## config.mk

```make
export PLATFORM = ihp-sg13g2
export DESIGN_NAME = alu_issue_ctrl
export DESIGN_NICKNAME = d
export VERILOG_FILES = /design/src/rtl/alu_issue_ctrl.sv
export SDC_FILE = /design/constraint.sdc
export NUM_CORES = 1
export LEC_CHECK = 0
export ABC_CLOCK_PERIOD_IN_PS = 2200
export BUFFER_PORTS_ARGS = -buffer_cell sg13g2_buf_4
export CAP_MARGIN = 5
export CORE_ASPECT_RATIO = 1.75
export CORE_MARGIN = 20
export CORE_UTILIZATION = 35
export CTS_CLUSTER_SIZE = 6
export DETAILED_ROUTE_END_ITERATION = 8
export PLACE_DENSITY = 0.57
export SETUP_SLACK_MARGIN = 0.4
export SLEW_MARGIN = 20
export SYNTH_ARGS = -nofsm -noshare
export SYNTH_HDL_FRONTEND = slang
export SYNTH_SLANG_ARGS = --single-unit
```

## constraint.sdc

```tcl
create_clock -name clk -period 2.2 [get_ports clk]
set_clock_uncertainty 0.2 [all_clocks]
set_input_delay 0.44 -clock clk [delete_from_list [all_inputs] [get_ports clk]]
set_output_delay 0.44 -clock clk [all_outputs]
set_load 0.005 [all_outputs]
```

## src/rtl/alu_issue_ctrl.sv

```systemverilog
// alu_issue_ctrl: EX-stage issue controller in front of a MIPS-style ALU.
// Decodes ALUOp class/funct into the 4-bit ALU op. Selects operand B as
// rt_data or imm16, with imm16 zero- or sign-extended. Registers the operands
// toward the ALU, waits ALU_LAT cycles, then captures dout/zero for writeback.
// Ports:
//   clk, rst                 clock, synchronous active-high reset
//   in_valid/in_ready        request handshake from decode
//   alu_class, funct         ALUOp class and R-type function field
//   rs_data, rt_data, imm16  operand sources; use_imm/zext_imm pick B
//   alu_a, alu_b, alu_op     registered drive to the ALU
//   alu_dout, alu_zero       ALU response
//   res_valid/res_ready      result handshake to writeback
//   result, zero, illegal    captured result, zero flag, decode failure
//   ovf                      signed overflow of add/sub
// Optional feature: define ALU_OVF_TRAP_EN to build overflow detection.
// When it is undefined, ovf is tied to 0.
module alu_issue_ctrl #(
  parameter int unsigned WIDTH   = 32,
  parameter int unsigned ALU_LAT = 1
) (
  input  logic             clk,
  input  logic             rst,
  input  logic             in_valid,
  output logic             in_ready,
  input  logic [1:0]       alu_class,
  input  logic [5:0]       funct,
  input  logic [WIDTH-1:0] rs_data,
  input  logic [WIDTH-1:0] rt_data,
  input  logic [15:0]      imm16,
  input  logic             use_imm,
  input  logic             zext_imm,
  output logic [WIDTH-1:0] alu_a,
  output logic [WIDTH-1:0] alu_b,
  output logic [3:0]       alu_op,
  input  logic [WIDTH-1:0] alu_dout,
  input  logic             alu_zero,
  output logic             res_valid,
  input  logic             res_ready,
  output logic [WIDTH-1:0] result,
  output logic             zero,
  output logic             illegal,
  output logic             ovf
);

  localparam int unsigned CNT_W = (ALU_LAT < 2) ? 1 : $clog2(ALU_LAT + 1);
  localparam int unsigned IMM_W = 16;

  typedef enum logic [1:0] {S_IDLE, S_WAIT, S_DONE} state_t;

  state_t           state, state_nxt;
  logic [CNT_W-1:0] cnt;
  logic             accept_c, capture_c, legal_c;
  logic [3:0]       op_c;
  logic [WIDTH-1:0] b_sel_c;

  // Decode of ALUOp class / funct.
  always_comb begin
    legal_c = 1'b1;
    op_c    = 4'b0000;
    case (alu_class)
      2'b00: op_c = 4'b0010;
      2'b01: op_c = 4'b0110;
      2'b10: begin
        case (funct)
          6'b100000, 6'b100001: op_c = 4'b0010;
          6'b100010, 6'b100011: op_c = 4'b0110;
          6'b100100:            op_c = 4'b0000;
          6'b100101:            op_c = 4'b0001;
          6'b100111:            op_c = 4'b1100;
          6'b100110:            op_c = 4'b1101;
          default:              legal_c = 1'b0;
        endcase
      end
      default: legal_c = 1'b0;
    endcase
  end

  // Operand B selection with immediate extension.
  always_comb begin
    b_sel_c = rt_data;
    if (use_imm) begin
      if (zext_imm) b_sel_c = {{(WIDTH-IMM_W){1'b0}}, imm16};
      else          b_sel_c = {{(WIDTH-IMM_W){imm16[IMM_W-1]}}, imm16};
    end
  end

  // A pop in DONE frees the slot on the same edge.
  assign in_ready  = !rst && ((state == S_IDLE) || ((state == S_DONE) && res_ready));
  assign accept_c  = in_valid && in_ready;
  assign capture_c = (state == S_WAIT) && (cnt == CNT_W'(1));

  always_ff @(posedge clk) begin
    if (rst) state <= S_IDLE;
    else     state <= state_nxt;
  end

  always_comb begin
    state_nxt = state;
    case (state)
      S_IDLE: if (accept_c) state_nxt = legal_c ? S_WAIT : S_DONE;
      S_WAIT: if (capture_c) state_nxt = S_DONE;
      S_DONE: begin
        if (res_ready) begin
          if (accept_c) state_nxt = legal_c ? S_WAIT : S_DONE;
          else          state_nxt = S_IDLE;
        end
      end
      default: state_nxt = S_IDLE;
    endcase
  end

  // res_valid tracks the registered DONE state.
  always_ff @(posedge clk) begin
    if (rst) res_valid <= 1'b0;
    else     res_valid <= (state_nxt == S_DONE);
  end

  // Operand, latency counter and result registers.
  always_ff @(posedge clk) begin
    if (rst) begin
      alu_a   <= '0;
      alu_b   <= '0;
      alu_op  <= 4'b0000;
      cnt     <= '0;
      result  <= '0;
      zero    <= 1'b0;
      illegal <= 1'b0;
    end else begin
      if (accept_c && legal_c) begin
        alu_a  <= rs_data;
        alu_b  <= b_sel_c;
        alu_op <= op_c;
        cnt    <= CNT_W'(ALU_LAT);
      end else if (state == S_WAIT && !capture_c) begin
        cnt <= cnt - CNT_W'(1);
      end
      if (capture_c) begin
        result  <= alu_dout;
        zero    <= alu_zero;
        illegal <= 1'b0;
      end else if (accept_c && !legal_c) begin
        result  <= '0;
        zero    <= 1'b0;
        illegal <= 1'b1;
      end
    end
  end

`ifdef ALU_OVF_TRAP_EN
  // Only trapping add/sub (not addu/subu or class 00/01) can flag overflow.
  typedef enum logic [1:0] {OK_NONE, OK_ADD, OK_SUB} ovf_kind_t;

  ovf_kind_t ovf_kind, ovf_kind_c;
  logic      ovf_r, ovf_c;
  logic      sa, sb, sd;

  always_comb begin
    ovf_kind_c = OK_NONE;
    if (alu_class == 2'b10) begin
      if (funct == 6'b100000)      ovf_kind_c = OK_ADD;
      else if (funct == 6'b100010) ovf_kind_c = OK_SUB;
    end
  end

  assign sa = alu_a[WIDTH-1];
  assign sb = alu_b[WIDTH-1];
  assign sd = alu_dout[WIDTH-1];

  always_comb begin
    ovf_c = 1'b0;
    case (ovf_kind)
      OK_ADD:  ovf_c = (sa == sb) && (sd != sa);
      OK_SUB:  ovf_c = (sa != sb) && (sd != sa);
      default: ovf_c = 1'b0;
    endcase
  end

  always_ff @(posedge clk) begin
    if (rst) begin
      ovf_kind <= OK_NONE;
      ovf_r    <= 1'b0;
    end else begin
      if (accept_c && legal_c) ovf_kind <= ovf_kind_c;
      if (capture_c)                    ovf_r <= ovf_c;
      else if (accept_c && !legal_c)    ovf_r <= 1'b0;
    end
  end

  assign ovf = ovf_r;
`else
  assign ovf = 1'b0;
`endif

endmodule

```

Yosys cells after proc, flatten, opt, wreduce, memory -nomap -nowiden
Cells that the tools add are included.
{"block": "classes", "add_sub_neg": 1, "n_mul": 0, "n_div": 0, "n_lt_le_gt_ge": 0, "n_eq_ne": 13, "n_shift": 0, "muxes": 18, "n_bitwise": 0, "reduce_logical": 20}
{"cell": "2-to-1 mux 32 bit", "count": 4}
{"cell": "equality test 6 bit, second input constant", "count": 8}
{"cell": "case mux 4 bit (5 select lines)", "count": 1}
{"cell": "case mux 4 bit (3 select lines)", "count": 1}
{"cell": "2-to-1 mux 2 bit", "count": 5}
{"cell": "OR reduction 2 bit", "count": 4}
{"cell": "OR reduction 8 bit", "count": 1}
{"cell": "logical AND 1 bit", "count": 7}
{"cell": "equality test 2 bit, second input constant", "count": 3}
{"cell": "case mux 2 bit (3 select lines)", "count": 1}
{"cell": "2-to-1 mux 1 bit", "count": 5}
{"cell": "equality test 2 x 1 -> 1 bit, second input constant", "count": 2}
{"cell": "zero test 2 bit", "count": 2}
{"cell": "nonzero test 2 bit", "count": 2}
{"cell": "zero test 1 bit", "count": 3}
{"cell": "case mux 1 bit (2 select lines)", "count": 1}
{"cell": "logical OR 1 bit", "count": 1}
{"cell": "subtractor 1 bit, second input constant", "count": 1}
{"block": "word_totals", "reg_bits": 106, "latch_bits": 0, "mem_bits_rw": 0, "romBits": 0, "elab_cells": 61, "mem_count": 0}

Depth between registers and ports, before layout
{"block": "logic_depth", "depth_word": 9, "mapped_depth": 7, "depth_no_buf": 4}

Worst setup path before layout
OpenSTA, ideal clock, no wires.
{"block": "synth_path", "path_type": "input to output", "startpoint": "input port rst", "endpoint": "output port in_ready", "arrival_ns": 0.772, "required_time_ns": 1.560, "setup_slack_ns": 0.788, "cell_stages": 3, "n_path_buf": 2, "cell_sequence": "buf_4 buf_1 nor3_1"}
{"block": "synth_via", "elab_chain_len": 2}
{"element": "start: declaration", "line": "22", "text": "input logic rst,"}
{"element": "zero test 1 bit", "line": "88", "text": "assign in_ready = !rst && ((state == S_IDLE) || ((state == S_DONE) && res_ready));"}
{"element": "logical AND 1 bit", "line": "88"}
{"element": "end: declaration", "line": "24", "text": "output logic in_ready,"}
No other way between the ends.

Worst setup path after layout
{"block": "layout_path", "startpoint": "register state[1]", "endpoint": "register alu_a[31]"}
{"block": "layout_via", "elab_chain_len": 6}
{"element": "start: declaration", "line": "50", "text": "state_t state, state_nxt;"}
{"element": "start signal: assignment", "line": "94", "text": "else state <= state_nxt;"}
{"element": "equality test 2 bit", "line": "88"}
{"element": "logical AND 1 bit", "line": "88"}
{"element": "logical OR 1 bit (*)", "line": "88"}
{"element": "logical AND 1 bit (*)", "line": "88"}
{"element": "logical AND 1 bit (*)", "line": "89", "text": "assign accept_c = in_valid && in_ready;"}
{"element": "logical AND 1 bit (*)", "line": "129", "text": "if (accept_c && legal_c) begin"}
{"element": "end signal: assignment", "line": "130", "text": "alu_a <= rs_data;"}
{"element": "end: declaration", "line": "32", "text": "output logic [WIDTH-1:0] alu_a,"}
Every way passes the cells marked *; elsewhere a longest branch is shown, timed or not.
A chain may end at the register's enable or synchronous reset.

==> impl_summary.txt <==
----------------------------------------------------
[Outcome]
  Status ... finished, violations left
  Failing checks ... fanout limit

[Finish]
  Area growth from synthesis to layout ... 49.4%
  Layout cell share with drive strength beyond 1 ... 27.5%
  Filler Cell Count ... between 1500 and 2000
  Leading cell types in the layout, fill and taps excluded ... 232 x sg13g2_buf_4, 105 x sg13g2_dfrbpq_1, 105 x sg13g2_tiehi, 104 x sg13g2_a21oi_1, 84 x sg13g2_buf_1
  Count of inserted antenna diode cells ... 0
  Footprint of the flip-flops and latches ... ~5100 µm²
  Footprint of the multi-input gates ... 3730 µm²
  Leading cell type in the layout, fill and taps excluded ... sg13g2_buf_4
  Layout net count ... ~1100
  Area of all placed cells without fillers ... about 15000 µm²

[Placed design]
  Port-buffer cells ... 230
  DP Area ... about 14000 µm²
  Placed wire-length estimate after detailed placement ... 23.3 mm
  Final Wtd Congestion ... about 0.63

[Clock network]
  Count of hold buffers inserted by post-cts repair ... 0
  TritonCTS clock tree ... done
  Htree depth ... 4
  Post-CTS Setup Bufs ... 0
  Num Clock Sinks ... 105
  Clock network latency to the later pin of the worst-skew pair ... approximately 300 ps
  Cts bufs inserted ... 17
  Clock tree root driver cell ... sg13g2_buf_8
  Cts repair resizes ... 0
  CTS clk-pin slew, worst paths ... 30 ps
  CTS max path bufs ... 2

[Global route]
  Overflow after GRT ... 0
  Global-route wire length before repair ... 41.3 mm
  Initial antenna violation count ... 0
  Via count of the first global-routing pass ... roughly 5500
  Maximum number of pins on one net before global-route repair ... 17
  All-layer global routing usage ... between 8 and 9%

[Timing]
  Final count of negative-setup-slack endpoints ... 0
  Unrepaired setup endpoints after global routing ... no
  Maximum clock frequency ... between 600 and 700 MHz
  Count of endpoints failing hold in the final timing report ... 0
  Worst hold slack after final layout ... ~94 ps
  Actual transition at the worst max-transition pin ... about 390 ps
  Final critical delay including setup and external delays ... 1600 ps
  Pins over their fanout limit ... 1
  Final cycle utilization of the critical path ... between 70 and 80%
  Remaining max-slew budget at the tightest pin ... between 80% and 90%
  Max Slew Vio Count ... 0
  Setup Total Neg Slack ... 0 ps

[Synthesis]
  Seq cells post-synth ... ~110
  Top cells by area, synth ... sg13g2_dfrbpq_1 52%, sg13g2_a21oi_1 9.6%, sg13g2_o21ai_1 7.7%, sg13g2_nor3_1 6.2%, sg13g2_buf_4 3.4%
  Seq/Total Area, Yosys ... a little over half
  Syn Inst Count ... between 500 and 600
  Mean area per synthesized cell ... between 15 and 20 µm²
  Largest area contributor in the synthesized netlist ... sg13g2_dfrbpq_1
  Area share of the leading cell type in the synthesized netlist ... 52.4%
  Total standard cell area after synthesis ... about 10000 µm²
  Warnings, synthesis ... 1
  Post-synthesis cell type count ... 29

[Pwr]
  Maximum resistive drop on vdd ... around 7.2 mV
  Relative contribution of combinational cells to total power ... 9.9%
  Total leakage power ... between 0.8 and 0.9 µW
  Clock group share of total power ... 34.5%
  Internal power ... roughly 4000 µW
  Power Total ... 4840 µW
  Switching power summed over all nets ... 820 µW
  Switching Share ... between 15 and 20%
  Power density relative to cell area ... around 330 nW/µm²
  Fraction of power consumed by sequential logic ... 55.7%

[Route]
  Residual DRC ... 0
  Antenna-violating nets left ... 0
  First DRT Iteration DRCs ... around 320
  DRT Pass-1 Iters ... 4
  Via-to-Cell Ratio ... between 5 and 6
  Total wire length after detailed routing ... ~27 mm
  Routed length per instance ... ~28 µm
  Via count ... around 5000

[Critical path]
  Crit path kind ... flop to flop
  R2R setup slack ... around 600 ps
  Startpoint type of the worst setup path ... flop
  Critical path fanouts, max ... 8
  Arrival time reported for the critical path endpoint ... about 1600 ps
  Endpoint required time on the critical path ... 2160 ps
  Kind of end point of the critical path ... flop

[Floorplanning]
  Core Area ... 27200 µm²
  Tap cell count ... 0
  Starting Density ... between 30 and 40%
  Area enclosed by the die boundary ... around 44000 µm²
  Vertical extent of the die ... about 260 µm
  Io pins ... approximately 230
  Cell row count ... 57
  Width of the die ... roughly 170 µm

[Flow run]
  Maximum Capacitance Violations ... 0

[Min path]
  Worst min path class ... flop to flop

----------------------------------------------------
==> stage by stage <==
stage	utilization, %	setup WS, ps	instances
floorplan	-	788	688
global placement	51.0	381	952
detailed placement	51.0	296	952
CTS	53.9	557	976
global route	53.9	450	976
finish	53.9	601	976
==> sequential cells by signal, indices dropped and copies added (netlist names) <==
signal and flops:
alu_a 32, alu_b 32, alu_op 4, cnt 1, illegal 1, result 32, state 2, zero 1
==> worst max-delay path, cell delays in order, from the launching register on <==
cell and delay (ps):
sg13g2_dfrbpq_1 230, sg13g2_nor2b_2 130, sg13g2_nor4_2 310, sg13g2_buf_8 180, sg13g2_buf_1 170, sg13g2_nand3_1 140, sg13g2_a21oi_1 100
==> kinds of logic after synthesis <==
kind of cell / share of synthesized area [%]
AOI/OAI and AO/OA: 17.7
xor gates and xnor gates: 0.148
buffers and inverters: 9.48
DFF: 52.4
muxes: 2.96
other: 0.148
and+or+nand+nor: 17.2
==> metal layers <==
layer	vias up	routed length [µm]	GRT usage, %
Metal1	2790	-	-
Metal2	2304	14700	21.5
Metal3	53	12500	13.5
Metal4	0	288	0
Metal5	-	0	0
==> Yosys cell counts <==
| cell type | number |
|---|---|
| sg13g2_tielo | 1 |
| sg13g2_or4_1 | 1 |
| sg13g2_a21oi_1 | 104 |
| sg13g2_inv_1 | 19 |
| sg13g2_nor2b_1 | 2 |
| sg13g2_xor2_1 | 1 |
| sg13g2_buf_1 | 18 |
| sg13g2_nand3b_1 | 2 |
| sg13g2_nor2_2 | 1 |
| sg13g2_nand4_1 | 1 |
| sg13g2_buf_8 | 10 |
| sg13g2_nand2b_1 | 2 |
| sg13g2_mux2_1 | 16 |
| sg13g2_a21o_1 | 1 |
| sg13g2_a221oi_1 | 2 |
| sg13g2_nor4_2 | 2 |
| sg13g2_nand3_1 | 33 |
| sg13g2_nor3_1 | 67 |
| sg13g2_nand2_1 | 34 |
| sg13g2_o21ai_1 | 83 |
| sg13g2_and4_1 | 2 |
| sg13g2_tiehi | 1 |
| sg13g2_nand2_2 | 1 |
| sg13g2_dfrbpq_1 | 105 |
| sg13g2_nor2_1 | 2 |
| sg13g2_nor2b_2 | 2 |
| sg13g2_buf_2 | 14 |
| sg13g2_and2_1 | 34 |
| sg13g2_buf_4 | 23 |
==> path summary, 6_finish.rpt <==
check,end,start,cells after the start
hold / removal,alu_b[22],alu_b[22],2
setup reg to reg,alu_a[31],state[1],6
hold reg to reg,alu_b[22],alu_b[22],2
setup / recovery,alu_a[31],state[1],6
==> power groups by stage <==
stage / combinational (µW) / clock [µW] / sequential [µW]
CTS: 479 / 1700 / 2690
global placement: 472 / 0 / 2720
global route: 524 / 1770 / 2700
detailed placement: 477 / 0 / 2720
floorplan: 223 / 0 / 2710
finish: 477 / 1670 / 2690
==> area by class of cell <==
class / count / area share (%)
inverter: 19 / 0.705
multi-input combinational: 393 / 25.4
tie: 106 / 5.24
timing repair buffer: 329 / 28.2
clock buffer: 17 / 5.11
sequential: 105 / 35.1
clock inverter: 7 / 0.260
Note: power is estimated with default switching activity, not from simulation.
